--- config.mk ---
export PLATFORM = ihp-sg13g2
export DESIGN_NAME = i2c_slave_reg_controller
export DESIGN_NICKNAME = d
export VERILOG_FILES = /design/src/rtl/i2c_pkg.sv /design/src/rtl/i2c_reg_bank.sv /design/src/rtl/i2c_slave_reg_controller.sv
export SDC_FILE = /design/constraint.sdc
export NUM_CORES = 1
export LEC_CHECK = 0
export BUFFER_PORTS_ARGS = -buffer_cell sg13g2_buf_2
export CAP_MARGIN = 20
export CORE_UTILIZATION = 25
export DETAILED_ROUTE_END_ITERATION = 8
export SYNTH_ARGS = -nofsm -noshare
export SYNTH_HDL_FRONTEND = slang
export SYNTH_SLANG_ARGS = --single-unit
--- constraint.sdc ---
create_clock -name clock -period 7 [get_ports clock]
set_clock_uncertainty 0.1 [all_clocks]
set_input_delay 1.75 -clock clock [delete_from_list [all_inputs] [get_ports clock]]
set_output_delay 1.75 -clock clock [all_outputs]
set_load 0.02 [all_outputs]
--- src/rtl/i2c_pkg.sv ---
// Shared definitions for the I2C slave register-map controller.
package i2c_pkg;

    localparam int unsigned DEF_NUM_REGS = 16;
    localparam logic [6:0]  DEF_DEV_ADDR = 7'h50;

    typedef enum logic [2:0] {
        ST_IDLE,
        ST_WAIT_TXN,
        ST_GET_PTR,
        ST_RX_DATA,
        ST_TX_DATA
    } state_t;

endpackage

--- src/rtl/i2c_reg_bank.sv ---
// NUM_REGS x 8 register bank: I2C write port A beats host write port B,
// two registered read ports (transmit pointer and host address).
module i2c_reg_bank
    import i2c_pkg::*;
#(
    parameter int NUM_REGS = DEF_NUM_REGS,
    parameter int PTR_W    = $clog2(NUM_REGS)
) (
    input  logic             clock,
    input  logic             reset,
    input  logic             a_we_i,
    input  logic [PTR_W-1:0] a_addr_i,
    input  logic [7:0]       a_wdata_i,
    input  logic             b_we_i,
    input  logic [PTR_W-1:0] b_addr_i,
    input  logic [7:0]       b_wdata_i,
    input  logic [PTR_W-1:0] rd_tx_addr_i,
    input  logic [PTR_W-1:0] rd_host_addr_i,
    output logic [7:0]       rd_tx_data_o,
    output logic [7:0]       rd_host_data_o,
    output logic             collision_o
);

    logic [7:0] mem_q [NUM_REGS];
    logic [7:0] rd_tx_q;
    logic [7:0] rd_host_q;
    logic       collision_q;

    always_ff @(posedge clock or posedge reset) begin
        if (reset) begin
            for (int i = 0; i < NUM_REGS; i++) mem_q[i] <= '0;
        end else if (a_we_i) begin
            mem_q[a_addr_i] <= a_wdata_i;
        end else if (b_we_i) begin
            mem_q[b_addr_i] <= b_wdata_i;
        end
    end

    // Reads sample the array before this edge's write, so a write shows up
    // on the read ports exactly one cycle later.
    always_ff @(posedge clock or posedge reset) begin
        if (reset) begin
            rd_tx_q     <= '0;
            rd_host_q   <= '0;
            collision_q <= 1'b0;
        end else begin
            rd_tx_q     <= mem_q[rd_tx_addr_i];
            rd_host_q   <= mem_q[rd_host_addr_i];
            collision_q <= a_we_i & b_we_i;
        end
    end

    assign rd_tx_data_o   = rd_tx_q;
    assign rd_host_data_o = rd_host_q;
    assign collision_o    = collision_q;

endmodule

--- src/rtl/i2c_slave_reg_controller.sv ---
// Register-map controller for the I2C slave byte engine: pointer/write FSM,
// transfer edge detection and a host-shared register bank.
module i2c_slave_reg_controller
    import i2c_pkg::*;
#(
    parameter int         NUM_REGS = DEF_NUM_REGS,
    parameter int         PTR_W    = $clog2(NUM_REGS),
    parameter logic [6:0] DEV_ADDR = DEF_DEV_ADDR,
    parameter bit         WRAP     = 1'b1
) (
    input  logic             clock,
    input  logic             reset,
    input  logic             enable,
    output logic             slv_enable,
    output logic [6:0]       slv_address,
    output logic [7:0]       slv_data_write,
    input  logic [7:0]       slv_data_read,
    input  logic             slv_rw_flag,
    input  logic             slv_data_finish,
    input  logic             slv_transfer,
    input  logic             slv_error,
    input  logic [PTR_W-1:0] host_addr,
    input  logic             host_we,
    input  logic [7:0]       host_wdata,
    output logic [7:0]       host_rdata,
    output logic             host_collision,
    output logic             reg_wr_pulse,
    output logic [PTR_W-1:0] reg_wr_index,
    output logic [PTR_W-1:0] ptr,
    output logic             bad_byte
);

    state_t           state_q, state_d;
    logic [PTR_W-1:0] ptr_q, ptr_d;
    logic             bad_q, bad_d;
    logic             wr_en;
    logic             xfer_q;
    logic             xfer_start, xfer_end;
    logic             slv_enable_q;
    logic             reg_wr_pulse_q;
    logic [PTR_W-1:0] reg_wr_index_q;
    logic             unused_rd_bits;

    assign unused_rd_bits = ^slv_data_read;

    function automatic logic [PTR_W-1:0] adv(input logic [PTR_W-1:0] p);
        if (!WRAP && p == PTR_W'(NUM_REGS - 1)) return p;
        return p + PTR_W'(1);
    endfunction

    assign xfer_start = slv_transfer & ~xfer_q;
    assign xfer_end   = ~slv_transfer & xfer_q;

    // xfer_q resets high so a transfer already running at reset release is
    // not mistaken for a fresh start; the controller waits for the next one.
    always_ff @(posedge clock or posedge reset) begin
        if (reset) begin
            state_q        <= ST_IDLE;
            ptr_q          <= '0;
            bad_q          <= 1'b0;
            xfer_q         <= 1'b1;
            slv_enable_q   <= 1'b0;
            reg_wr_pulse_q <= 1'b0;
            reg_wr_index_q <= '0;
        end else begin
            state_q        <= state_d;
            ptr_q          <= ptr_d;
            bad_q          <= bad_d;
            xfer_q         <= slv_transfer;
            slv_enable_q   <= enable;
            reg_wr_pulse_q <= wr_en;
            reg_wr_index_q <= ptr_q;
        end
    end

    always_comb begin
        state_d = state_q;
        ptr_d   = ptr_q;
        bad_d   = bad_q;
        wr_en   = 1'b0;
        if (!enable) begin
            state_d = ST_IDLE;
        end else begin
            case (state_q)
                ST_IDLE: state_d = ST_WAIT_TXN;
                ST_WAIT_TXN: begin
                    if (xfer_start) begin
                        bad_d   = 1'b0;
                        state_d = slv_rw_flag ? ST_GET_PTR : ST_TX_DATA;
                    end
                end
                ST_GET_PTR: begin
                    if (slv_data_finish) begin
                        if (slv_error) bad_d = 1'b1;
                        else           ptr_d = slv_data_read[PTR_W-1:0];
                        state_d = ST_RX_DATA;
                    end
                    if (xfer_end) state_d = ST_WAIT_TXN;
                end
                ST_RX_DATA: begin
                    if (slv_data_finish) begin
                        if (slv_error) begin
                            bad_d = 1'b1;
                        end else begin
                            wr_en = 1'b1;
                            ptr_d = adv(ptr_q);
                        end
                    end
                    if (xfer_end) state_d = ST_WAIT_TXN;
                end
                ST_TX_DATA: begin
                    if (slv_data_finish) ptr_d = adv(ptr_q);
                    if (xfer_end) state_d = ST_WAIT_TXN;
                end
                default: state_d = ST_IDLE;
            endcase
        end
    end

    i2c_reg_bank #(
        .NUM_REGS (NUM_REGS),
        .PTR_W    (PTR_W)
    ) u_bank (
        .clock          (clock),
        .reset          (reset),
        .a_we_i         (wr_en),
        .a_addr_i       (ptr_q),
        .a_wdata_i      (slv_data_read),
        .b_we_i         (host_we),
        .b_addr_i       (host_addr),
        .b_wdata_i      (host_wdata),
        .rd_tx_addr_i   (ptr_q),
        .rd_host_addr_i (host_addr),
        .rd_tx_data_o   (slv_data_write),
        .rd_host_data_o (host_rdata),
        .collision_o    (host_collision)
    );

    assign slv_enable   = slv_enable_q;
    assign slv_address  = DEV_ADDR;
    assign reg_wr_pulse = reg_wr_pulse_q;
    assign reg_wr_index = reg_wr_index_q;
    assign ptr          = ptr_q;
    assign bad_byte     = bad_q;

endmodule

==> impl_metrics.env, run 1 <==
export IMPL_cts_buffer_depth=3
export IMPL_yosysMostFrequentCell="dfrbpq_1"
export IMPL_die_w_um=293.8
export IMPL_violations="fanout limit"
export IMPL_crit_fanout=8
export IMPL_drtIter0Drc=569
export IMPL_metal2_length_um=19770
export IMPL_wl_um=40880
export IMPL_routedWlPerCell_um=38.86
export IMPL_synth_xor_area_share_pct=0
export IMPL_ant_nets=0
export IMPL_synthTopCellsByArea="dfrbpq_1, mux4_1, a22oi_1"
export IMPL_metal3_length_um=19100
export IMPL_netlist_area_leader_share_pct=46.82
export IMPL_syn_area_um2=16750
export IMPL_post_place_cells=1003
export IMPL_setup_slack_ns=3.724
export IMPL_postCtsSetupRepairBufs=0
export IMPL_cts_resized=0
export IMPL_drc=0
export IMPL_peakVddDrop_mv=2.902
export IMPL_grt_pass1_vias=8147
export IMPL_wl_metal4_um=1900
export IMPL_pin_count=63
export IMPL_tightest_slew_ns=0.4842
export IMPL_fmax_mhz=305.2
export IMPL_vias_per_cell=7.674
export IMPL_rsz0062_at_grt="false"
export IMPL_synth_compound_area_share_pct=17.71
export IMPL_hold_viol=0
export IMPL_synth_simple_area_share_pct=10.03
export IMPL_synth_avg_cell_area_um2=17.91
export IMPL_setup_tns_final_ns=0
export IMPL_antenna_found_initial=0
export IMPL_crit_type="input pin to flop"
export IMPL_synth_area_mux_share_pct=14.78
export IMPL_pwr_density_cell_nw_per_um2=186.0
export IMPL_core_area_um2=66380
export IMPL_fin_crit_sh_pct=46.80
export IMPL_yosysTopAreaCell="dfrbpq_1"
export IMPL_drive_above_1_share_pct=12.36
export IMPL_htree_levels=5
export IMPL_synth_comb_area_leader="compound AO/OA/AOI/OAI gates"
export IMPL_overflow=0
export IMPL_die_h_um=293.8
export IMPL_p_leak_nw=3088
export IMPL_drv_slew=0
export IMPL_crit_path_end_kind="flop"
export IMPL_cap_violations=0
export IMPL_final_cell_area_um2=18590
export IMPL_insertion_delay_ns=0.37
export IMPL_status="finished with violations"
export IMPL_synth_seq_area_share_pct=46.82
export IMPL_slew_headroom_pct=80.69
export IMPL_critical_path_startpoint_type="input pin"
export IMPL_ys_types=34
export IMPL_gp_congestion=0.5052
export IMPL_taps=0
export IMPL_grt_max_degree=17
export IMPL_numPortBuffers=55
export IMPL_clock_sinks=160
export IMPL_vias=8073
export IMPL_drtPass1Iterations=5
export IMPL_hold_buffers=0
export IMPL_fillers=4417
export IMPL_synthCells=935
export IMPL_start_util_pct=25.23
export IMPL_dpl_hpwl_um=31340
export IMPL_synth_common_cells="dfrbpq_1, a22oi_1, inv_1"
export IMPL_place_ws_ns=3.397
export IMPL_finalPower_w=0.003458
export IMPL_fin_crit_ns=3.276
export IMPL_dieArea_um2=86330
export IMPL_dpl_cell_area_um2=17090
export IMPL_critPathArrivalTime_ns=3.40
export IMPL_yosysWarningCount=1
export IMPL_ys_flop_type="dfrbpq_1"
export IMPL_ys_seq_elements=160
export IMPL_fin_cells=1052
export IMPL_setup_violations=0
export IMPL_num_antenna_cells=0
export IMPL_required_ns=7.12
export IMPL_fin_nets=1082
export IMPL_grt_use_total_pct=6.152
export IMPL_grt_first_pass_wirelength_um=60980
export IMPL_row_count=68
export IMPL_syn_to_final_growth_pct=11.01
export IMPL_hold_class="flop to flop"
export IMPL_cts_buffers=49
export IMPL_drv_fanout=1
export IMPL_cts_root_buf="buf_8"
export IMPL_clk_pin_slew_ns=0.03
export IMPL_tritoncts="built"
[flip-flops by register name, summed over array words and instances, names as in the netlist]
register,flops
u_bank.collision_o,1
state_q,3
slv_enable,1
xfer_q,1
bad_byte,1
reg_wr_index,4
u_bank.rd_host_data_o,8
ptr,4
u_bank.mem_q,128
u_bank.rd_tx_data_o,8
reg_wr_pulse,1
[layer usage]
metal | share of wire, % | global-route usage (%) | vias to the layer above
Metal3 | 47 | 10.35 | 345
Metal1 | - | - | 3790
Metal2 | 48 | 14.51 | 3928
Metal5 | 0.26 | 0.01607 | -
Metal4 | 4.6 | 0.09924 | 10
[layout by cell type, fill, tap and decap left out, drive strengths merged]
cell type,instances
tiehi,2
nor3,20
and2,15
a221oi,6
nand3,13
nand4,11
inv,131
nor4,5
nor2,30
tielo,5
a21oi,7
nor2b,13
nand2b,10
a22oi,150
nand2,30
buf,222
nand3b,1
mux2,2
mux4,64
a21o,2
and4,8
or2,17
o21ai,128
dfrbpq,160
[where the power goes]
| group | internal, W | total [W] | switching (W) |
|---|---|---|---|
| sequential | 0.00155 | 0.00166 | 0.000114 |
| clock | 0.000677 | 0.000993 | 0.000313 |
| combinational | 0.000390 | 0.000802 | 0.000412 |
[worst paths after layout]
kind	cells after the start	to	start	slack, ns
max	10	u_bank.mem_q[74]$_DFFE_PP0P_	enable	3.72
min	0	reg_wr_index[3]$_DFF_PP0_	ptr[3]$_DFFE_PP0P_	0.10
max reg2reg	7	u_bank.mem_q[63]$_DFFE_PP0P_	ptr[1]$_DFFE_PP0P_	4.96
min reg2reg	0	reg_wr_index[3]$_DFF_PP0_	ptr[3]$_DFFE_PP0P_	0.10
max in group asynchronous	7	u_bank.mem_q[37]$_DFFE_PP0P_	reset	3.83
min in group asynchronous	2	u_bank.mem_q[10]$_DFFE_PP0P_	reset	1.58
[worst max-delay path: stages]
cell      delay [ns]
buf_2           0.09
and2_1          0.20
nand3_1         0.36
inv_4           0.10
buf_1           0.21
buf_1           0.22
nor3_2          0.09
buf_1           0.17
nor3_1          0.14
a221oi_1        0.07
[cell type report]
cell class / count / area (um^2) / share of cell area [%]
timing repair buffer: 173 / 1355 / 7.291
tie: 7 / 50.80 / 0.2733
clock buffer: 49 / 1504 / 8.091
multi-input combinational: 532 / 7123 / 38.32
sequential: 160 / 7838 / 42.16
inverter: 131 / 718.5 / 3.865
[logic make-up after synthesis]
logic type,after synthesis
AOI/OAI and AO/OA,293
buffers and inverters,241
and+or+nand+nor,173
DFF,160
muxes,66
other,2
[per-stage QoR]
step / utilization, % / hold slack [ns]
after detailed placement: 25.74 / 0.09467
after floorplan: - / 0.1592
after global placement: 25.74 / 0.09482
after global routing: 28.01 / 0.1092
final: 28.01 / 0.1015
after CTS: 28.01 / 0.1029
No activity file was read; power rests on OpenSTA's default activity.
==> run 2, diff against run 1 <==
--- a/config.mk
+++ b/config.mk
@@ -5,6 +5,7 @@
 export SDC_FILE = /design/constraint.sdc
 export NUM_CORES = 1
 export LEC_CHECK = 0
+export ABC_AREA = 1
 export BUFFER_PORTS_ARGS = -buffer_cell sg13g2_buf_2
 export CAP_MARGIN = 20
 export CORE_UTILIZATION = 25
==> constraint.sdc (replaced) <==
create_clock -name clock -period 2.8 [get_ports clock]
set_clock_uncertainty 0.1 [all_clocks]
set_input_delay 0.7 -clock clock [delete_from_list [all_inputs] [get_ports clock]]
set_output_delay 0.7 -clock clock [all_outputs]
set_load 0.02 [all_outputs]
==> impl_metrics.env, run 2 <==
export IMPL_fin_crit_ns=2.029
export IMPL_routedWlPerCell_um=33.59
export IMPL_fmax_mhz=492.9
export IMPL_syn_area_um2=18590
export IMPL_crit_path_end_kind="flop"
export IMPL_pin_count=63
export IMPL_ant_nets=0
export IMPL_power_frac_comb_pct=14.0
export IMPL_metal4_usage_pct=0.3635
export IMPL_min_path_cells=0
export IMPL_fin_nets=1546
export IMPL_status="finished with violations"
export IMPL_hold_class="flop to flop"
export IMPL_groute_layer_metal3_usage_pct=11.71
export IMPL_num_antenna_cells=0
export IMPL_vias_per_cell=6.970
export IMPL_htree_levels=5
export IMPL_cts_buffer_depth=3
export IMPL_hold_viol=0
export IMPL_fin_crit_sh_pct=72.45
export IMPL_yosysWarningCount=1
export IMPL_yosysMostFrequentCell="nand3_1"
export IMPL_power_frac_seq_pct=50.3
export IMPL_rr_startpoint="ptr[1]$_DFFE_PP0P_"
export IMPL_regMostFlops="u_bank.mem_q"
export IMPL_cap_violations=0
export IMPL_violations="fanout limit"
export IMPL_synth_common_cells="nand3_1, nand2_1, nor2_1"
export IMPL_drtIter0Drc=770
export IMPL_taps=0
export IMPL_grt_first_pass_wirelength_um=75590
export IMPL_fillers=4996
export IMPL_netlist_area_leader_share_pct=42.18
export IMPL_metal3_length_um=23800
export IMPL_ys_types=25
export IMPL_r2r_cells=9
export IMPL_crit_fanout=8
export IMPL_slew_headroom_pct=77.45
export IMPL_dpl_hpwl_um=39500
export IMPL_ys_flop_type="dfrbpq_1"
export IMPL_insertion_delay_ns=0.38
export IMPL_grt_pass1_vias=10150
export IMPL_synthCells=1376
export IMPL_gp_congestion=0.5060
export IMPL_dieArea_um2=94660
export IMPL_overflow=0
export IMPL_metal2_length_um=23650
export IMPL_drv_slew=0
export IMPL_drc=0
export IMPL_drive_above_1_share_pct=11.02
export IMPL_crit_type="input pin to flop"
export IMPL_hold_start="ptr[1]$_DFFE_PP0P_"
export IMPL_peakVddDrop_mv=8.382
export IMPL_p_leak_nw=3370
export IMPL_pwr_density_cell_nw_per_um2=341.2
export IMPL_grt_busiest_layer="Metal2"
export IMPL_wl_um=50920
export IMPL_finalPower_w=0.006990
export IMPL_critPathArrivalTime_ns=2.18
export IMPL_hold_buffers=0
export IMPL_row_count=71
export IMPL_die_h_um=307.7
export IMPL_start_util_pct=25.45
export IMPL_cts_resized=0
export IMPL_largest_reg_flops=128
export IMPL_grtUsagemetal2_pct=16.22
export IMPL_mostFrequentLayoutCell="nand3_1"
export IMPL_power_switching_w=0.001646
export IMPL_postCtsSetupRepairBufs=0
export IMPL_regArea_um2=7838
export IMPL_yosysTopAreaCell="dfrbpq_1"
export IMPL_required_ns=2.95
export IMPL_grt_use_total_pct=6.969
export IMPL_clk_pin_slew_ns=0.02
export IMPL_core_area_um2=73040
export IMPL_cts_root_buf="buf_8"
export IMPL_wl_metal4_um=3448
export IMPL_synth_avg_cell_area_um2=13.51
export IMPL_grt_max_degree=17
export IMPL_tritoncts="built"
export IMPL_cts_buffers=49
export IMPL_syn_to_final_growth_pct=10.23
export IMPL_finish_utilization_pct=28.05
export IMPL_synthTopCellsByArea="dfrbpq_1, nand3_1, nand2_1"
export IMPL_antenna_found_initial=0
export IMPL_drtPass1Iterations=5
export IMPL_setup_tns_final_ns=0
export IMPL_die_w_um=307.7
export IMPL_multi_input_area_um2=9155
export IMPL_min_to="reg_wr_index[1]$_DFF_PP0_"
export IMPL_vias=10570
export IMPL_reg2reg_slack_ns=0.88
export IMPL_finalHoldWorstSlack_ns=0.1657
export IMPL_p_sw_share_pct=23.54
export IMPL_tightest_slew_ns=0.5653
export IMPL_numPortBuffers=55
export IMPL_p_clk_share_pct=35.7
export IMPL_r2r_end="u_bank.rd_tx_data_o[0]$_DFF_PP0_"
export IMPL_clock_sinks=160
export IMPL_drv_fanout=1
export IMPL_p_int_w=0.005341
export IMPL_final_cell_mix="nand3_1, nand2_1, nor2_1"
export IMPL_ys_seq_elements=160
export IMPL_synth_seq_area_share_pct=42.18
export IMPL_critical_path_startpoint_type="input pin"
export IMPL_rsz0062_at_grt="false"
export IMPL_setup_violations=0
## run 2: worst max path at each step
stage | startpoint | end | depth (start not counted) | slack [ns]
floorplan | reset | bad_byte$_DFFE_PP0P_ | 1 | 0.40
global placement | slv_data_finish | u_bank.mem_q[96]$_DFFE_PP0P_ | 9 | 0.49
global route | slv_data_finish | u_bank.mem_q[61]$_DFFE_PP0P_ | 9 | 0.69
detailed placement | slv_data_finish | u_bank.mem_q[96]$_DFFE_PP0P_ | 9 | 0.48
CTS | slv_data_finish | u_bank.mem_q[96]$_DFFE_PP0P_ | 9 | 0.86
finish | slv_data_finish | u_bank.mem_q[96]$_DFFE_PP0P_ | 9 | 0.77
## run 2: per-stage QoR
step | instances | instance area [um^2] | setup WS (ns)
2_1_floorplan | 1381 | 18620 | 0.4044
3_3_place_gp | 1467 | 18980 | 0.4916
3_5_place_dp | 1467 | 18980 | 0.4755
4_1_cts | 1516 | 20490 | 0.8648
5_1_grt | 1516 | 20490 | 0.6863
6_report | 1516 | 20490 | 0.7714
## run 2: cell families (layout without fill, tap and decap cells)
family          Yosys count  count (layout)  synth area share, %
compound gates          205             205                11.26
other cells               2               7              0.07811
buf+inv                 171             306                8.495
flops                   160             160                42.18
simple gates            838             838                37.98
## run 2: final cells by class
class	count	area share (%)
Inverter	37	1.054
Tie cell	7	0.2480
Clock buffer	49	7.341
Sequential cell	160	38.26
Timing Repair Buffer	220	8.413
Multi-Input combinational cell	1043	44.69
## run 2: layer usage
layer	part of all wire [%]	up-vias
Metal5	0.047	-
Metal4	6.8	9
Metal3	47	522
Metal2	46	4943
Metal1	-	5093
## run 2: worst max-delay path, cell delays in order
cell and delay (ns):
buf_2 0.06, nand2_1 0.09, nor2b_1 0.22, buf_2 0.19, buf_1 0.17, nand4_1 0.38, buf_2 0.21, nand2b_1 0.10
nand3_1 0.06
## run 2: power by group through the flow
| stage | clock [W] | sequential [W] | combinational, W |
|---|---|---|---|
| finish | 0.00250 | 0.00351 | 0.000979 |
| detailed placement | 0 | 0.00354 | 0.000957 |
| global placement | 0 | 0.00354 | 0.000941 |
| global route | 0.00260 | 0.00353 | 0.00107 |
| CTS | 0.00249 | 0.00351 | 0.000963 |
| floorplan | 0 | 0.00354 | 0.000569 |
==> run 3, diff against run 2 <==
--- a/config.mk
+++ b/config.mk
@@ -5,7 +5,7 @@
 export SDC_FILE = /design/constraint.sdc
 export NUM_CORES = 1
 export LEC_CHECK = 0
-export ABC_AREA = 1
+export ABC_AREA = 0
 export BUFFER_PORTS_ARGS = -buffer_cell sg13g2_buf_2
 export CAP_MARGIN = 20
 export CORE_UTILIZATION = 25
==> constraint.sdc (replaced) <==
create_clock -name clock -period 1.78 [get_ports clock]
set_clock_uncertainty 0.1 [all_clocks]
set_input_delay 0.445 -clock clock [delete_from_list [all_inputs] [get_ports clock]]
set_output_delay 0.445 -clock clock [all_outputs]
set_load 0.02 [all_outputs]
==> impl_metrics.env, run 3 (synthesis gave the netlist of run 1 again) <==
export IMPL_numPortBuffers=55
export IMPL_crit_fanout=8
export IMPL_violations="fanout limit"
export IMPL_antenna_found_initial=0
export IMPL_htree_levels=5
export IMPL_grtUsagemetal2_pct=14.97
export IMPL_num_antenna_cells=0
export IMPL_power_switching_w=0.003321
export IMPL_groute_layer_metal3_usage_pct=10.71
export IMPL_peakVddDrop_mv=13.17
export IMPL_place_ws_ns=-0.009025
export IMPL_tightest_slew_ns=0.3010
export IMPL_critPathArrivalTime_ns=1.13
export IMPL_drive_above_1_share_pct=16.06
export IMPL_start_util_pct=25.23
export IMPL_pin_count=63
export IMPL_fin_crit_ns=1.670
export IMPL_dpl_hpwl_um=32030
export IMPL_cts_buffer_depth=3
export IMPL_power_frac_comb_pct=23.6
export IMPL_overflow=0
export IMPL_vias_per_cell=7.385
export IMPL_status="finished with violations"
export IMPL_finish_utilization_pct=28.86
export IMPL_clk_pin_slew_ns=0.03
export IMPL_post_place_cells=1047
export IMPL_grt_first_pass_wirelength_um=63070
export IMPL_setup_slack_ns=0.1096
export IMPL_grt_busiest_layer="Metal2"
export IMPL_fin_crit_sh_pct=93.84
export IMPL_p_leak_nw=3059
export IMPL_drtIter0Drc=473
export IMPL_ant_nets=0
export IMPL_drv_slew=0
export IMPL_regMostFlops="u_bank.mem_q"
export IMPL_grt_max_degree=17
export IMPL_largest_reg_flops=128
export IMPL_final_cell_mix="dfrbpq_1, a22oi_1, inv_1"
export IMPL_rsz0062_at_grt="false"
export IMPL_dpl_cell_area_um2=17650
export IMPL_cts_resized=0
export IMPL_syn_to_final_growth_pct=14.38
export IMPL_mostFrequentLayoutCell="dfrbpq_1"
export IMPL_slew_headroom_pct=88.00
export IMPL_routedWlPerCell_um=38.28
export IMPL_power_frac_seq_pct=47.9
export IMPL_finalPower_w=0.01366
export IMPL_row_count=68
export IMPL_taps=0
export IMPL_fin_cells=1096
export IMPL_hold_class="input pin to flop"
export IMPL_drc=0
export IMPL_drtPass1Iterations=5
export IMPL_cts_buffers=49
export IMPL_p_clk_share_pct=28.5
export IMPL_postCtsSetupRepairBufs=0
export IMPL_hold_buffers=0
export IMPL_tritoncts="built"
export IMPL_die_h_um=293.8
export IMPL_die_w_um=293.8
export IMPL_clock_sinks=160
export IMPL_dieArea_um2=86330
export IMPL_fillers=4402
export IMPL_insertion_delay_ns=0.38
export IMPL_cts_root_buf="buf_8"
export IMPL_crit_type="flop to output pin"
export IMPL_crit_path_end_kind="output pin"
export IMPL_vias=8094
export IMPL_fmax_mhz=598.6
export IMPL_fin_nets=1126
export IMPL_cap_violations=0
export IMPL_gp_congestion=0.4803
export IMPL_setup_violations=0
export IMPL_p_sw_share_pct=24.31
export IMPL_core_area_um2=66380
export IMPL_critical_path_startpoint_type="flop"
export IMPL_metal4_usage_pct=0.2481
export IMPL_pwr_density_cell_nw_per_um2=713.2
export IMPL_wl_um=41950
export IMPL_hold_viol=0
export IMPL_final_cell_area_um2=19150
export IMPL_drv_fanout=1
export IMPL_required_ns=1.23
export IMPL_grt_pass1_vias=8302
export IMPL_grt_use_total_pct=6.384
export IMPL_p_int_w=0.01034
## run 3: changes by cell type in the layout (fill, tap and decap cells not counted), moves of 94 or more
cell,change
nand3_1,-270
nand2_1,-175
nor2_1,-156
o21ai_1,+118
inv_1,+100
nand2b_1,-94
## run 3: power by group through the flow
| stage | logic [W] | clock network, W | registers, W |
|---|---|---|---|
| after floorplan | 0.00224 | 0 | 0.00652 |
| after global placement | 0.00316 | 0 | 0.00652 |
| after detailed placement | 0.00319 | 0 | 0.00656 |
| after CTS | 0.00322 | 0.00390 | 0.00654 |
| after global routing | 0.00347 | 0.00407 | 0.00662 |
| final | 0.00322 | 0.00390 | 0.00654 |
## run 3: worst paths after layout
check | from | end | slack [ns] | depth (start not counted)
hold reg to reg | u_bank.mem_q[67]$_DFFE_PP0P_ | u_bank.mem_q[67]$_DFFE_PP0P_ | 0.21 | 2
hold / removal | slv_transfer | xfer_q$_DFF_PP1_ | 0.09 | 2
min in group asynchronous | reset | xfer_q$_DFF_PP1_ | 0.23 | 2
setup / recovery | ptr[1]$_DFFE_PP0P_ | ptr[1] | 0.11 | 3
max in group asynchronous | reset | u_bank.mem_q[110]$_DFFE_PP0P_ | 0.76 | 4
setup reg to reg | state_q[0]$_DFFE_PP0P_ | u_bank.mem_q[126]$_DFFE_PP0P_ | 0.25 | 9
## run 3: stage by stage
stage          hold slack (ns)   TNS [ns]
3_5_place_dp            0.2043  -0.009025
2_1_floorplan           0.1592          0
5_1_grt                0.06010          0
3_3_place_gp            0.1988          0
4_1_cts                0.07395          0
6_report               0.08897          0
## run 3: final cells by class
type                    instances  area, um^2  area share [%]
multi-input cells             532        7123           37.19
tie cells                       7       50.80          0.2652
inverters                     131       723.9           3.779
repair buffers                217        1914           9.993
clock buffers                  49        1504           7.853
flip-flops and latches        160        7838           40.92
## run 3: worst max-delay path, stage by stage, from the launching register on
cell	delay, ns
dfrbpq_1	0.25
buf_2	0.15
buf_2	0.20
buf_2	0.15
## run 3: metal layers
| layer | wire, um | vias up |
|---|---|---|
| Metal5 | 0 | - |
| Metal4 | 2298 | 0 |
| Metal3 | 19600 | 330 |
| Metal2 | 20060 | 3902 |
| Metal1 | - | 3862 |
